<file path="src/rtl/lsu_pkg.sv">
// Shared types and helpers for the pipelined MIPS load/store unit.
package lsu_pkg;

   typedef enum logic [3:0] {
      OP_LB  = 4'd0,
      OP_LBU = 4'd1,
      OP_LH  = 4'd2,
      OP_LHU = 4'd3,
      OP_LW  = 4'd4,
      OP_SB  = 4'd5,
      OP_SH  = 4'd6,
      OP_SW  = 4'd7
   } lsu_op_t;

   localparam logic [4:0] EXC_ADEL = 5'd4;
   localparam logic [4:0] EXC_ADES = 5'd5;

   // Widest destination-register index the tracking queue can carry.
   // REG_ADDR_W of lsu_pipe must not exceed this.
   localparam int WD_MAX_W = 8;

   typedef struct packed {
      lsu_op_t             op;
      logic [WD_MAX_W-1:0] wd;
      logic [1:0]          off;       // byte offset, selects the load lane
      logic [31:0]         pc;
      logic                is_store;
      logic                squash;    // set by flush: drop the writeback
   } lsu_entry_t;

   function automatic logic op_is_store(input lsu_op_t op);
      return (op == OP_SB) || (op == OP_SH) || (op == OP_SW);
   endfunction

   // Bus size code: 0 = byte, 1 = half, 2 = word.
   function automatic logic [1:0] op_size(input lsu_op_t op);
      case (op)
         OP_LB, OP_LBU, OP_SB: return 2'd0;
         OP_LH, OP_LHU, OP_SH: return 2'd1;
         default:              return 2'd2;
      endcase
   endfunction

   function automatic logic op_misaligned(input lsu_op_t op, input logic [1:0] a);
      case (op)
         OP_LH, OP_LHU, OP_SH: return a[0];
         OP_LW, OP_SW:         return |a;
         default:              return 1'b0;
      endcase
   endfunction

   // Replicate the store operand across every lane it could land in.
   function automatic logic [31:0] store_lanes(input lsu_op_t op, input logic [31:0] d);
      case (op)
         OP_SB:   return {4{d[7:0]}};
         OP_SH:   return {2{d[15:0]}};
         default: return d;
      endcase
   endfunction

   // Pick the addressed lane out of the returned word and extend it.
   function automatic logic [31:0] load_extract(input lsu_op_t op, input logic [1:0] off,
                                                input logic [31:0] rdata);
      logic [7:0]  b;
      logic [15:0] h;
      case (off)
         2'd0:    b = rdata[7:0];
         2'd1:    b = rdata[15:8];
         2'd2:    b = rdata[23:16];
         default: b = rdata[31:24];
      endcase
      h = off[1] ? rdata[31:16] : rdata[15:0];
      case (op)
         OP_LB:   return {{24{b[7]}}, b};
         OP_LBU:  return {24'h0, b};
         OP_LH:   return {{16{h[15]}}, h};
         OP_LHU:  return {16'h0, h};
         default: return rdata;
      endcase
   endfunction

endpackage

</file>
<file path="src/rtl/lsu_if.sv">
// Pipeline request, data bus, writeback and exception signals of the LSU.
// slave: the LSU itself. master: the surrounding pipeline and memory.
interface lsu_if #(parameter int REG_ADDR_W = 5);
   import lsu_pkg::*;

   logic                  req_valid;
   logic                  req_ready;
   lsu_op_t               req_op;
   logic [31:0]           req_addr;
   logic [31:0]           req_wdata;
   logic [REG_ADDR_W-1:0] req_wd;
   logic [31:0]           req_pc;
   logic                  flush;

   logic                  data_req;
   logic                  data_wr;
   logic [1:0]            data_size;
   logic [31:0]           data_addr;
   logic [31:0]           data_wdata;
   logic [31:0]           data_rdata;
   logic                  data_addr_ok;
   logic                  data_data_ok;

   logic                  wb_valid;
   logic [REG_ADDR_W-1:0] wb_wd;
   logic [31:0]           wb_data;
   logic [31:0]           wb_pc;

   logic                  exc_valid;
   logic [4:0]            exc_code;
   logic [31:0]           exc_badvaddr;
   logic [31:0]           exc_pc;

   logic                  busy;

   modport slave (
      input  req_valid, req_op, req_addr, req_wdata, req_wd, req_pc, flush,
      input  data_rdata, data_addr_ok, data_data_ok,
      output req_ready, data_req, data_wr, data_size, data_addr, data_wdata,
      output wb_valid, wb_wd, wb_data, wb_pc,
      output exc_valid, exc_code, exc_badvaddr, exc_pc, busy
   );

   modport master (
      output req_valid, req_op, req_addr, req_wdata, req_wd, req_pc, flush,
      output data_rdata, data_addr_ok, data_data_ok,
      input  req_ready, data_req, data_wr, data_size, data_addr, data_wdata,
      input  wb_valid, wb_wd, wb_data, wb_pc,
      input  exc_valid, exc_code, exc_badvaddr, exc_pc, busy
   );

endinterface

</file>
<file path="src/rtl/lsu_fifo.sv">
// Tracking queue of outstanding bus transactions, oldest at the head.
// squash_all marks every queued entry so its load result is discarded.
module lsu_fifo
   import lsu_pkg::*;
#(
   parameter  int DEPTH = 2,
   localparam int CNT_W = $clog2(DEPTH + 1)
) (
   input  logic             clk,
   input  logic             rst,
   input  logic             push,
   input  lsu_entry_t       push_entry,
   input  logic             pop,
   input  logic             squash_all,
   output lsu_entry_t       head,
   output logic             full,
   output logic             empty,
   output logic [CNT_W-1:0] count
);

   localparam int PTR_W = (DEPTH > 1) ? $clog2(DEPTH) : 1;

   lsu_entry_t       mem [DEPTH];
   logic [PTR_W-1:0] wr_ptr;
   logic [PTR_W-1:0] rd_ptr;
   logic             do_push;
   logic             do_pop;

   function automatic logic [PTR_W-1:0] next_ptr(input logic [PTR_W-1:0] p);
      return (p == PTR_W'(DEPTH - 1)) ? '0 : p + 1'b1;
   endfunction

   assign full    = (count == CNT_W'(DEPTH));
   assign empty   = (count == '0);
   assign do_push = push && !full;
   assign do_pop  = pop && !empty;
   assign head    = mem[rd_ptr];

   // Entry storage; squash is set on all slots, harmless for empty ones
   // because a push overwrites the whole entry.
   // NOTE: storage has no reset; count and pointers alone define validity.
   always_ff @(posedge clk) begin
      if (squash_all) begin
         for (int i = 0; i < DEPTH; i++) mem[i].squash <= 1'b1;
      end
      if (do_push) mem[wr_ptr] <= push_entry;
   end

   // Pointers and occupancy; a simultaneous push and pop leaves count unchanged.
   // NOTE: non-blocking assignments so every register samples pre-edge values.
   always_ff @(posedge clk or posedge rst) begin
      if (rst) begin
         wr_ptr <= '0;
         rd_ptr <= '0;
         count  <= '0;
      end else begin
         if (do_push) wr_ptr <= next_ptr(wr_ptr);
         if (do_pop)  rd_ptr <= next_ptr(rd_ptr);
         case ({do_push, do_pop})
            2'b10:   count <= count + 1'b1;
            2'b01:   count <= count - 1'b1;
            default: count <= count;
         endcase
      end
   end

endmodule

</file>
<file path="src/rtl/lsu_pipe.sv">
// MEM-stage load/store unit with up to DEPTH bus transactions in flight.
// Misaligned ops raise AdEL/AdES without touching the bus; loads return an
// aligned, extended result one cycle after data_ok.
module lsu_pipe
   import lsu_pkg::*;
#(
   parameter int DEPTH      = 2,
   parameter int REG_ADDR_W = 5
) (
   input logic clk,
   input logic rst,
   lsu_if.slave bus
);

   localparam int CNT_W = $clog2(DEPTH + 1);

   logic             misaligned;
   logic             full;
   logic             empty;
   logic             fire;
   logic             pop;
   logic             wb_fire;
   logic             exc_fire;
   lsu_entry_t       push_entry;
   lsu_entry_t       head;
   logic [CNT_W-1:0] unused_count;
   logic             unused_wd;

   assign misaligned = op_misaligned(bus.req_op, bus.req_addr[1:0]);

   // Bus side is purely combinational from the held request.
   assign bus.data_req   = bus.req_valid && !misaligned && !full && !bus.flush;
   assign bus.data_wr    = op_is_store(bus.req_op);
   assign bus.data_size  = op_size(bus.req_op);
   assign bus.data_addr  = bus.req_addr;
   assign bus.data_wdata = store_lanes(bus.req_op, bus.req_wdata);

   assign fire          = bus.data_req && bus.data_addr_ok;
   assign bus.req_ready = bus.req_valid && (bus.flush || misaligned || fire);
   assign pop           = bus.data_data_ok && !empty;
   assign bus.busy      = !empty;

   // A flushed head never writes back, even when its data arrives with the flush.
   assign wb_fire = pop && !head.is_store && !head.squash && !bus.flush;

   // A flushed instruction is discarded, so it cannot fault either.
   assign exc_fire = bus.req_valid && misaligned && !bus.flush;

   // Tracking record for the op being issued this cycle.
   // NOTE: every field assigned on every pass, so no latch is inferred.
   always_comb begin
      push_entry          = '0;
      push_entry.op       = bus.req_op;
      push_entry.wd       = WD_MAX_W'(bus.req_wd);
      push_entry.off      = bus.req_addr[1:0];
      push_entry.pc       = bus.req_pc;
      push_entry.is_store = op_is_store(bus.req_op);
      push_entry.squash   = 1'b0;
   end

   lsu_fifo #(.DEPTH(DEPTH)) u_fifo (
      .clk        (clk),
      .rst        (rst),
      .push       (fire),
      .push_entry (push_entry),
      .pop        (pop),
      .squash_all (bus.flush),
      .head       (head),
      .full       (full),
      .empty      (empty),
      .count      (unused_count)
   );

   // Only the low REG_ADDR_W bits of the stored destination are meaningful.
   assign unused_wd = ^head.wd;

   // Registered load writeback; payload holds its last value between pulses.
   always_ff @(posedge clk or posedge rst) begin
      if (rst) begin
         bus.wb_valid <= 1'b0;
         bus.wb_wd    <= '0;
         bus.wb_data  <= '0;
         bus.wb_pc    <= '0;
      end else begin
         bus.wb_valid <= wb_fire;
         if (wb_fire) begin
            bus.wb_wd   <= head.wd[REG_ADDR_W-1:0];
            bus.wb_data <= load_extract(head.op, head.off, bus.data_rdata);
            bus.wb_pc   <= head.pc;
         end
      end
   end

   // Registered address-error report for misaligned requests.
   always_ff @(posedge clk or posedge rst) begin
      if (rst) begin
         bus.exc_valid    <= 1'b0;
         bus.exc_code     <= '0;
         bus.exc_badvaddr <= '0;
         bus.exc_pc       <= '0;
      end else begin
         bus.exc_valid <= exc_fire;
         if (exc_fire) begin
            bus.exc_code     <= op_is_store(bus.req_op) ? EXC_ADES : EXC_ADEL;
            bus.exc_badvaddr <= bus.req_addr;
            bus.exc_pc       <= bus.req_pc;
         end
      end
   end

endmodule

</file>
<file path="src/flat_wrapper.sv">
// flat-port wrapper written by rule: the top's interface ports become plain ports
module lsu_pipe_flat import lsu_pkg::*;
#(
   parameter int DEPTH      = 2,
   parameter int REG_ADDR_W = 5
)
  (clk, rst, bus_req_valid, bus_req_op, bus_req_addr, bus_req_wdata, bus_req_wd, bus_req_pc, bus_flush, bus_data_rdata, bus_data_addr_ok, bus_data_data_ok, bus_req_ready, bus_data_req, bus_data_wr, bus_data_size, bus_data_addr, bus_data_wdata, bus_wb_valid, bus_wb_wd, bus_wb_data, bus_wb_pc, bus_exc_valid, bus_exc_code, bus_exc_badvaddr, bus_exc_pc, bus_busy);
  lsu_if #(.REG_ADDR_W(REG_ADDR_W)) bus_i ();
  input logic clk;
  input logic rst;
  input wire logic [$bits(bus_i.req_valid)-1:0] bus_req_valid;
  input wire logic [$bits(bus_i.req_op)-1:0] bus_req_op;
  input wire logic [$bits(bus_i.req_addr)-1:0] bus_req_addr;
  input wire logic [$bits(bus_i.req_wdata)-1:0] bus_req_wdata;
  input wire logic [$bits(bus_i.req_wd)-1:0] bus_req_wd;
  input wire logic [$bits(bus_i.req_pc)-1:0] bus_req_pc;
  input wire logic [$bits(bus_i.flush)-1:0] bus_flush;
  input wire logic [$bits(bus_i.data_rdata)-1:0] bus_data_rdata;
  input wire logic [$bits(bus_i.data_addr_ok)-1:0] bus_data_addr_ok;
  input wire logic [$bits(bus_i.data_data_ok)-1:0] bus_data_data_ok;
  output wire logic [$bits(bus_i.req_ready)-1:0] bus_req_ready;
  output wire logic [$bits(bus_i.data_req)-1:0] bus_data_req;
  output wire logic [$bits(bus_i.data_wr)-1:0] bus_data_wr;
  output wire logic [$bits(bus_i.data_size)-1:0] bus_data_size;
  output wire logic [$bits(bus_i.data_addr)-1:0] bus_data_addr;
  output wire logic [$bits(bus_i.data_wdata)-1:0] bus_data_wdata;
  output wire logic [$bits(bus_i.wb_valid)-1:0] bus_wb_valid;
  output wire logic [$bits(bus_i.wb_wd)-1:0] bus_wb_wd;
  output wire logic [$bits(bus_i.wb_data)-1:0] bus_wb_data;
  output wire logic [$bits(bus_i.wb_pc)-1:0] bus_wb_pc;
  output wire logic [$bits(bus_i.exc_valid)-1:0] bus_exc_valid;
  output wire logic [$bits(bus_i.exc_code)-1:0] bus_exc_code;
  output wire logic [$bits(bus_i.exc_badvaddr)-1:0] bus_exc_badvaddr;
  output wire logic [$bits(bus_i.exc_pc)-1:0] bus_exc_pc;
  output wire logic [$bits(bus_i.busy)-1:0] bus_busy;
  assign bus_i.req_valid = bus_req_valid;
  assign bus_i.req_op = bus_req_op;
  assign bus_i.req_addr = bus_req_addr;
  assign bus_i.req_wdata = bus_req_wdata;
  assign bus_i.req_wd = bus_req_wd;
  assign bus_i.req_pc = bus_req_pc;
  assign bus_i.flush = bus_flush;
  assign bus_i.data_rdata = bus_data_rdata;
  assign bus_i.data_addr_ok = bus_data_addr_ok;
  assign bus_i.data_data_ok = bus_data_data_ok;
  assign bus_req_ready = bus_i.req_ready;
  assign bus_data_req = bus_i.data_req;
  assign bus_data_wr = bus_i.data_wr;
  assign bus_data_size = bus_i.data_size;
  assign bus_data_addr = bus_i.data_addr;
  assign bus_data_wdata = bus_i.data_wdata;
  assign bus_wb_valid = bus_i.wb_valid;
  assign bus_wb_wd = bus_i.wb_wd;
  assign bus_wb_data = bus_i.wb_data;
  assign bus_wb_pc = bus_i.wb_pc;
  assign bus_exc_valid = bus_i.exc_valid;
  assign bus_exc_code = bus_i.exc_code;
  assign bus_exc_badvaddr = bus_i.exc_badvaddr;
  assign bus_exc_pc = bus_i.exc_pc;
  assign bus_busy = bus_i.busy;
  lsu_pipe #(.DEPTH(DEPTH), .REG_ADDR_W(REG_ADDR_W)) u_core (.clk(clk), .rst(rst), .bus(bus_i));
endmodule
</file>
<file path="config.mk">
export PLATFORM = asap7
export DESIGN_NAME = lsu_pipe_flat
export DESIGN_NICKNAME = d
export VERILOG_FILES = /design/src/rtl/lsu_pkg.sv /design/src/rtl/lsu_if.sv /design/src/rtl/lsu_fifo.sv /design/src/rtl/lsu_pipe.sv /design/src/flat_wrapper.sv
export SDC_FILE = /design/constraint.sdc
export NUM_CORES = 1
export LEC_CHECK = 0
export ABC_AREA = 1
export BUFFER_PORTS_ARGS = -buffer_cell BUFx2_ASAP7_75t_R
export CORE_ASPECT_RATIO = 1.5
export CORE_UTILIZATION = 55
export CORNER = TC
export DETAILED_ROUTE_END_ITERATION = 10
export HOLD_SLACK_MARGIN = 8.0
export PLACE_DENSITY_LB_ADDON = 0.1
export SETUP_SLACK_MARGIN = 20.0
export SLEW_MARGIN = 20
export SYNTH_ARGS = -nofsm -noshare
export SYNTH_HDL_FRONTEND = slang
export SYNTH_HIERARCHICAL = 1
export SYNTH_MINIMUM_KEEP_SIZE = 0
export SYNTH_SLANG_ARGS = --single-unit
</file>
<file path="constraint.sdc">
# times in ps, capacitances in fF
create_clock -name clk -period 770 [get_ports clk]
set_clock_uncertainty 15 [all_clocks]
set_input_delay 115.5 -clock clk [delete_from_list [all_inputs] [get_ports clk]]
set_output_delay 115.5 -clock clk [all_outputs]
set_load 5 [all_outputs]
</file>
==> results of run 1 <==
sequential cells by signal (all words and copies together), names as in the netlist, 2 cells and up:
register / cells
u_core/bus.exc_code: 2
u_core/bus.wb_pc: 32
u_core/u_fifo/mem: 90
u_core/u_fifo/count: 2
u_core/bus.wb_data: 32
u_core/bus.exc_pc: 32
u_core/bus.wb_wd: 5
u_core/bus.exc_badvaddr: 32
report_power, final:
group	switching (mW)	internal, mW
Sequential	0.0818	0.578
Combinational	0.621	0.331
Clock	0.116	0.115
worst max-delay path, delay by kind of cell:
family,cells,cell delay [ps]
AOI/OAI and AO/OA,1,30
xor gates and xnor gates,1,44
buffers and inverters,4,140
and+or+nand+nor,1,54
metal layers:
layer | wire length, µm | vias up | track usage, %
M1 | - | 4997 | -
M2 | 1353 | 6960 | 24.12
M3 | 1969 | 817 | 24.26
M4 | 502 | 152 | 5.380
M5 | 198 | 0 | 3.592
M6 | 0 | 0 | 0
M7 | 0 | - | 0
path summary, 6_finish.rpt:
kind                                               end  slack [ps]
min in group clk           u_core/bus.exc_badvaddr[14]          41
hold reg to reg                   u_core/bus.exc_pc[4]          41
hold / removal                  u_core/u_fifo/count[0]          33
setup / recovery                    bus_data_wdata[21]         247
max in group asynchronous  u_core/bus.exc_badvaddr[31]         503
setup reg to reg                u_core/bus.wb_data[31]         270
layout make-up:
class                           count  area [µm²]  area share, %
Tap cell                          164       4.782          2.233
Inverter                          323       14.29          6.672
Clock inverter                      3      0.1604        0.07489
Timing Repair Buffer              364       27.69          12.93
Multi-Input combinational cell    736       76.94          35.92
Clock buffer                       18       4.272          1.995
Tie cell                          145       6.342          2.961
Sequential cell                   231       79.69          37.21
stage by stage:
step	hold slack [ps]	std cells	power, mW	setup WS [ps]
finish	33.09	1984	1.843	247.4
global route	28.73	1984	1.907	242.7
CTS	31.08	1984	1.850	253.8
detailed placement	41.44	1963	1.624	254.9
global placement	40.87	1959	1.611	259.3
floorplan	39.80	1567	1.470	269.5
placed cells by master, fill, tap and decap left out, types with 7 or more instances in the layout:
| cell type | count |
|---|---|
| NOR2x1 | 73 |
| OA21x2 | 14 |
| TIEHIx1 | 141 |
| AOI21x1 | 52 |
| NAND2x1 | 81 |
| BUFx16f | 11 |
| DFFASRHQNx1 | 141 |
| DFFHQNx1 | 90 |
| AND3x1 | 43 |
| AOI22x1 | 11 |
| BUFx3 | 9 |
| AND2x2 | 50 |
| AO21x1 | 108 |
| BUFx2 | 352 |
| OAI21x1 | 273 |
| AOI211x1 | 7 |
| INVx1 | 319 |
==> flow_metrics.tcl, run 1 <==
set metrics [dict create \
    io_buffers 349 \
    hold_violations 0 \
    fillers 1820 \
    worst_ep_required_time_ps 640 \
    cp_cell_sequence "BUFx2 -> XNOR2x2 -> NOR2x1 -> BUFx3 -> INVx1 -> AO21x1 -> BUFx2" \
    syn-mean-instance-area_um2 0.1280 \
    slew_headroom_pct 20.62 \
    cts_hold_buf 0 \
    die_area_um2 410.0 \
    cts-resized-gates 0 \
    cts_htree_levels 1 \
    clockBufferDepth 3 \
    clk_latency_ps 79 \
    nNetsFinal 1957 \
    hold_path_class "in -> async" \
    grt_overflow 0 \
    p_leak_nw 154.4 \
    drive_gt1_share_pct 25.88 \
    setup_violations 0 \
    slowest_stage "NOR2x1" \
    yosysWarnings 34 \
    area_growth_syn_to_layout_pct 17.41 \
    start_kind "input port" \
    reg2reg_depth 10 \
    fin_crit_sh_pct 67.87 \
    startpoint "bus_req_op[0]" \
    grt_pass1_vias 12440 \
    rsz0062_at_grt "false" \
    critPathKind "in -> out" \
    slowest_delay_ps 54 \
    fin_util_pct 65.38 \
    powerDensity_nw_per_um2 8604 \
    diodes 0 \
    drv_slew 0 \
    post_drt_wl_per_cell_um 2.028 \
    syn-instance-count 1425 \
    clk_pin_slew_worst_paths_ps 17 \
    drv_cap 0 \
    gp_congestion 0.6082 \
    rr_startpoint "u_core/u_fifo/rd_ptr" \
    ir_worst_vdd_mv 3.431 \
    dpl.hpwl_mm 3.067 \
    cp.arrival_ps 392 \
    max_freq_ghz 1.913 \
    first_iter_violations 179 \
    drc 0 \
    cts_tree "done" \
    cts.sinks 231 \
    cts_inserted_buffers 13 \
    fin_crit_ps 522.6 \
    fp.dieW_um 16.87 \
    grt_max_degree 132 \
    syn_area_um2 182.4 \
    worst-slew-pin-transition_ps 254.0 \
    io_pins 353 \
    initial_core_util_pct 55.68 \
    critPathCaptureType "output pin" \
    cts_setup_buffers 0 \
    cts-root-buf "BUFx8" \
    final_antenna_net_count 0 \
    cp_common_cell "BUFx2" \
    final_area_um2 214.2 \
    cp_max_fo 14 \
    wirelength_mm 4.024 \
    tns_ps 0 \
    std_cell_rows 82 \
    drt_first_pass_iters 4 \
    dpl_cell_area_um2 209.7 \
    vias 12930 \
    grt_pass1_wl_mm 6.267 \
    dieHeight_um 24.30 \
    grt_usage_pct 11.71 \
    vias_per_cell 6.515 \
    status "complete, no violations" \
    fp.coreArea_um2 327.6 \
]
Power figures use the tool's default switching activity.
==> run 2, diff against run 1 <==
ABC_AREA = 0   (was 1)
CORE_UTILIZATION = 54   (was 55)
clock period = 490 ps   (was 770 ps; I/O delays follow)
==> run 2 against run 1 <==
Wire length shrank 3.2%; register-to-register slack lost 210 ps; via count shrank 3.1%; critical endpoint is now u_core/bus.wb_data[13]; largest cell class unchanged.
==> flow_metrics.tcl, run 2 <==
set metrics [dict create \
    dpl.hpwl_mm 2.793 \
    diodes 0 \
    hold_violations 0 \
    cts_tree "done" \
    cp_max_fo 72 \
    critPathCaptureType "flip-flop" \
    grt_pass1_wl_mm 6.014 \
    gp_congestion 0.5743 \
    largest_reg_flops 90 \
    yosysWarnings 34 \
    worst_ep_required_time_ps 541 \
    post_drt_wl_per_cell_um 2.054 \
    syn-mean-instance-area_um2 0.1333 \
    clockBufferDepth 3 \
    combPwrFrac_pct 49.2 \
    setup_ws_ps 64.06 \
    critPathKind "reg -> reg" \
    p_leak_nw 155.8 \
    start_kind "flip-flop" \
    slowest_stage "DFFASRHQNx1" \
    cts-root-buf "BUFx8" \
    mostFrequentLayoutCells "427 x BUFx2, 208 x INVx1, 188 x AO21x1" \
    cts-resized-gates 0 \
    final_common_cell "BUFx2" \
    setup_violations 0 \
    fillers 1709 \
    drt_first_pass_iters 4 \
    fp.coreArea_um2 305.2 \
    drc 0 \
    grt_pass1_vias 11920 \
    preCtsSetupSlack_ps 60.22 \
    holdWs_ps 9.592 \
    grt_usage_pct 11.87 \
    rsz0062_at_grt "false" \
    first_iter_violations 288 \
    syn-instance-count 1250 \
    swShare_pct 37.76 \
    std_cell_rows 79 \
    pwr-share-clk_pct 13.5 \
    vias_per_cell 6.599 \
    regMostFlops "u_core/u_fifo/mem" \
    io_buffers 349 \
    status "complete, no violations" \
    drive_gt1_share_pct 46.64 \
    cts_inserted_buffers 13 \
    initial_core_util_pct 54.57 \
    nNetsFinal 1876 \
    clk_latency_ps 80 \
    fin_crit_sh_pct 86.93 \
    slowest_delay_ps 118 \
    hold_path_class "in -> async" \
    grt_overflow 0 \
    fin_crit_ps 425.9 \
    drv_slew 0 \
    cp_cell_sequence "NAND2x1 -> OA21x2 -> OR5x1 -> BUFx6f -> AOI21x1 -> AOI22x1" \
    cts.sinks 231 \
    cp.arrival_ps 477 \
    powerDensity_nw_per_um2 13610 \
    power_switching_mw 1.053 \
    fp.dieW_um 16.34 \
    syn_area_um2 166.6 \
    dieHeight_um 23.51 \
    max_freq_ghz 2.348 \
    ir_worst_vdd_mv 4.716 \
    slew_headroom_pct 31.09 \
    grt_max_degree 81 \
    intPower_mw 1.735 \
    clk_pin_slew_worst_paths_ps 19 \
    io_pins 353 \
    wirelength_mm 3.896 \
    final_antenna_net_count 0 \
    area_growth_syn_to_layout_pct 22.98 \
    vias 12520 \
    cts_htree_levels 1 \
    p_total_mw 2.788 \
    tns_ps 0 \
    pwr-share-seq_pct 37.4 \
    drv_cap 0 \
    worst-slew-pin-transition_ps 220.5 \
    die_area_um2 384.2 \
]
run 2: changes by cell type in the layout (fill, tap and decap cells not counted), sizes merged, moves of 39 or more:
cell and change:
OA21 +143, INV -111, AND3 -39, OAI21 -272
BUF +84, AOI21 -51, OR2 +43, AO21 +100
run 2: routing by layer:
layer / up-vias / global-route usage (%) / wire length, µm
M6: 0 / 0 / 0
M2: 6756 / 26.06 / 1394
M4: 207 / 3.161 / 368
M1: 4777 / - / -
M3: 779 / 25.48 / 1949
M5: 0 / 3.231 / 184
M7: - / 0 / 0
run 2: power groups by stage:
| stage | clock, mW | sequential (mW) | combinational (mW) |
|---|---|---|---|
| 3_5_place_dp | 0 | 1.06 | 1.36 |
| 5_1_grt | 0.392 | 1.05 | 1.43 |
| 6_report | 0.376 | 1.04 | 1.37 |
| 2_1_floorplan | 0 | 1.04 | 1.12 |
| 4_1_cts | 0.379 | 1.04 | 1.37 |
| 3_3_place_gp | 0 | 1.06 | 1.35 |
run 2: what timing repair did:
item	4_1_cts	5_1_grt
setup buffers	0	0
hold buffers	77	0
endpoints found under the hold margin	112	0
run 2: path summary, 6_finish.rpt:
check,startpoint,cells after the start,to,slack [ps]
worst max-delay path,u_core/u_fifo/rd_ptr,6,u_core/bus.wb_data[13],64
worst min-delay path,rst,3,u_core/bus.wb_pc[22],10
min in group clk,bus_req_addr[0],2,u_core/bus.exc_badvaddr[0],13
worst min register to register,u_core/bus.wb_data[12],1,u_core/bus.wb_data[12],42
worst max register to register,u_core/u_fifo/rd_ptr,6,u_core/bus.wb_data[13],64
max in group asynchronous,rst,5,u_core/bus.wb_data[23],256
run 2: final cells by class:
class	count	area (µm²)	share of cell area (%)
repair buffers	448	33.80	16.50
tie cells	146	6.386	3.117
well taps	158	4.607	2.249
inverters	212	9.419	4.598
multi-input cells	681	66.31	32.37
flip-flops and latches	231	79.69	38.90
clock buffers	18	4.447	2.171
clock inverters	3	0.1895	0.09253
run 2: worst max-delay path: cells and delay by family, from the launching register on:
family | cells | cell delay, ps
AO/OA/AOI/OAI | 3 | 128
buffers and inverters | 1 | 46
flip-flops | 1 | 118
AND/OR/NAND/NOR | 2 | 75
run 2: per-stage QoR:
stage                     cell area [µm²]  std cells  utilization, %
after floorplan                     172.8       1393               -
after global placement              194.2       1798           63.61
after detailed placement            194.2       1798           63.61
after CTS                           204.4       1896           66.97
after global routing                204.8       1897           67.11
final                               204.8       1897           67.11
==> run 3, diff against run 2 <==
PLACE_DENSITY = 0.8   (was default)
PLACE_DENSITY_LB_ADDON = default   (was 0.1)
==> run 3 against run 2 <==
Clock-buffer cell count is 2 lower; flip-flop and latch count is the same; sequential power barely moved; wire length grew 0.15%; core utilization is 0.21 points lower; first-iteration DRC count decreased by 6.6%; final cell count fell by 0.11%; via count increased by 0.74%; non-clock buffer count is 2 lower; fmax down 0.16%; power decreased by 0.61%; cell area down 0.31%; largest cell class unchanged; highest routed layer unchanged.
==> flow_metrics.tcl, run 3 (synthesized netlist as in run 2, its figures left out) <==
set metrics [dict create \
    final_common_cell "BUFx2" \
    tns_ps 0 \
    io_pins 353 \
    gp_congestion 0.6020 \
    regMostFlops "u_core/u_fifo/mem" \
    grt_max_degree 75 \
    p_leak_nw 155.1 \
    drt_first_pass_iters 4 \
    reg2reg_depth 7 \
    slew_headroom_pct 30.60 \
    worst-slew-pin-transition_ps 222.1 \
    fin_crit_sh_pct 87.07 \
    clk_pin_slew_worst_paths_ps 17 \
    drv_cap 0 \
    start_kind "input port" \
    fin_crit_ps 426.6 \
    grt_overflow 0 \
    clockBufferDepth 3 \
    dpl.hpwl_mm 2.813 \
    reg2reg_setup_slack_ps 74 \
    nNetsFinal 1874 \
    cts_setup_buffers 0 \
    max_freq_ghz 2.344 \
    largest_reg_flops 90 \
    status "complete, no violations" \
    critPathCaptureType "output pin" \
    wirelength_mm 3.902 \
    rr_startpoint "u_core/u_fifo/rd_ptr" \
    hold_path_class "in -> reg" \
    grt_pass1_vias 12040 \
    drc 0 \
    final_antenna_net_count 0 \
    critPathKind "in -> out" \
    min_from "bus_req_op[0]" \
    std_cell_rows 79 \
    pwr-share-seq_pct 37.4 \
    hold_violations 0 \
    powerDensity_nw_per_um2 13570 \
    swShare_pct 38.12 \
    fp.coreArea_um2 305.2 \
    cts-root-buf "BUFx8" \
    post_drt_wl_per_cell_um 2.059 \
    drive_gt1_share_pct 46.69 \
    pwr-share-clk_pct 12.9 \
    ir_worst_vdd_mv 5.107 \
    area_growth_syn_to_layout_pct 22.59 \
    fin_util_pct 66.90 \
    mostFrequentLayoutCells "428 x BUFx2, 206 x INVx1, 188 x AO21x1" \
    fp.dieW_um 16.34 \
    dieHeight_um 23.51 \
    die_area_um2 384.2 \
    power_switching_mw 1.056 \
    cts-resized-gates 0 \
    whs_endpoint "u_core/u_fifo/mem[0][44]" \
    min_delay_path_depth 2 \
    cts.sinks 231 \
    first_iter_violations 269 \
    cts_htree_levels 1 \
    cp.arrival_ps 338 \
    rsz0062_at_grt "false" \
    setup_violations 0 \
    drv_slew 0 \
    vias_per_cell 6.655 \
    diodes 0 \
    intPower_mw 1.715 \
    grt_pass1_wl_mm 6.087 \
    clk_latency_ps 80 \
    vias 12610 \
    io_buffers 349 \
    combPwrFrac_pct 49.6 \
    initial_core_util_pct 54.57 \
    worst_ep_required_time_ps 402 \
    grt_usage_pct 12.02 \
    r2r_end "u_core/bus.wb_data[8]" \
    cts_inserted_buffers 13 \
    cp_max_fo 16 \
    cts_tree "done" \
]
-- run 3: changes by cell type in the layout (fill, tap and decap cells not counted), moves of 2 or more --
cell	before	now
BUFx10	3	1
INVx3	0	4
BUFx3	14	10
BUFx6f	6	9
INVx1	208	206
-- run 3: how the worst max path moves through the flow --
stage,endpoint,cells after the start,from
final,bus_data_wdata[18],8,bus_req_op[3]
after CTS,bus_data_wdata[17],8,bus_req_op[3]
after detailed placement,u_core/u_fifo/mem[1][22],10,bus_req_op[0]
after global routing,u_core/bus.wb_data[8],8,u_core/u_fifo/rd_ptr
after floorplan,u_core/bus.exc_badvaddr[0],1,rst
after global placement,u_core/u_fifo/mem[1][23],10,bus_req_op[0]
-- run 3: final cells by class --
| type | instances | area (µm²) |
|---|---|---|
| clock inverters | 5 | 0.3499 |
| fillers | 1626 | 101.0 |
| inverters | 212 | 9.419 |
| clock buffers | 16 | 3.995 |
| multi-input cells | 681 | 66.31 |
| flip-flops and latches | 231 | 79.69 |
| well taps | 158 | 4.607 |
| repair buffers | 446 | 33.45 |
| tie cells | 146 | 6.386 |
-- run 3: repair_timing --
item,4_1_cts,5_1_grt
endpoints found under the hold margin,110,0
endpoints found under the setup margin,0,0
hold buffers,77,0
-- run 3: per-stage QoR --
step	std cells	total power, mW	hold slack [ps]	instance area, µm²	setup slack (ps)
floorplan	1393	2.158	40.08	172.8	31.55
global placement	1797	2.401	42.00	194.2	54.30
detailed placement	1797	2.415	42.20	194.2	48.46
CTS	1895	2.777	9.213	204.2	74.07
global route	1895	2.856	9.699	204.2	60.23
finish	1895	2.771	12.04	204.2	63.38
-- run 3: power by group through the flow --
stage	logic (mW)	registers [mW]	clock network (mW)
floorplan	1.12	1.04	0
global placement	1.35	1.05	0
detailed placement	1.36	1.05	0
CTS	1.38	1.04	0.362
global route	1.43	1.05	0.376
finish	1.38	1.04	0.358
-- run 3: per-layer routing --
| metal | vias to the layer above | wire, µm | global-route usage (%) | part of all wire (%) |
|---|---|---|---|---|
| M7 | - | 0 | 0 | 0 |
| M4 | 183 | 423 | 3.964 | 11 |
| M3 | 857 | 2001 | 26.31 | 51 |
| M1 | 4773 | - | - | - |
| M2 | 6799 | 1322 | 25.16 | 34 |
| M6 | 0 | 0 | 0 | 0 |
| M5 | 0 | 155 | 3.054 | 4.0 |
-- run 3: critical path, stage by stage --
cell    delay, ps
BUFx2          15
BUFx2          25
INVx2          16
AND4x1         65
NOR2x2         50
AND2x2         34
AO21x1         23
BUFx2          28
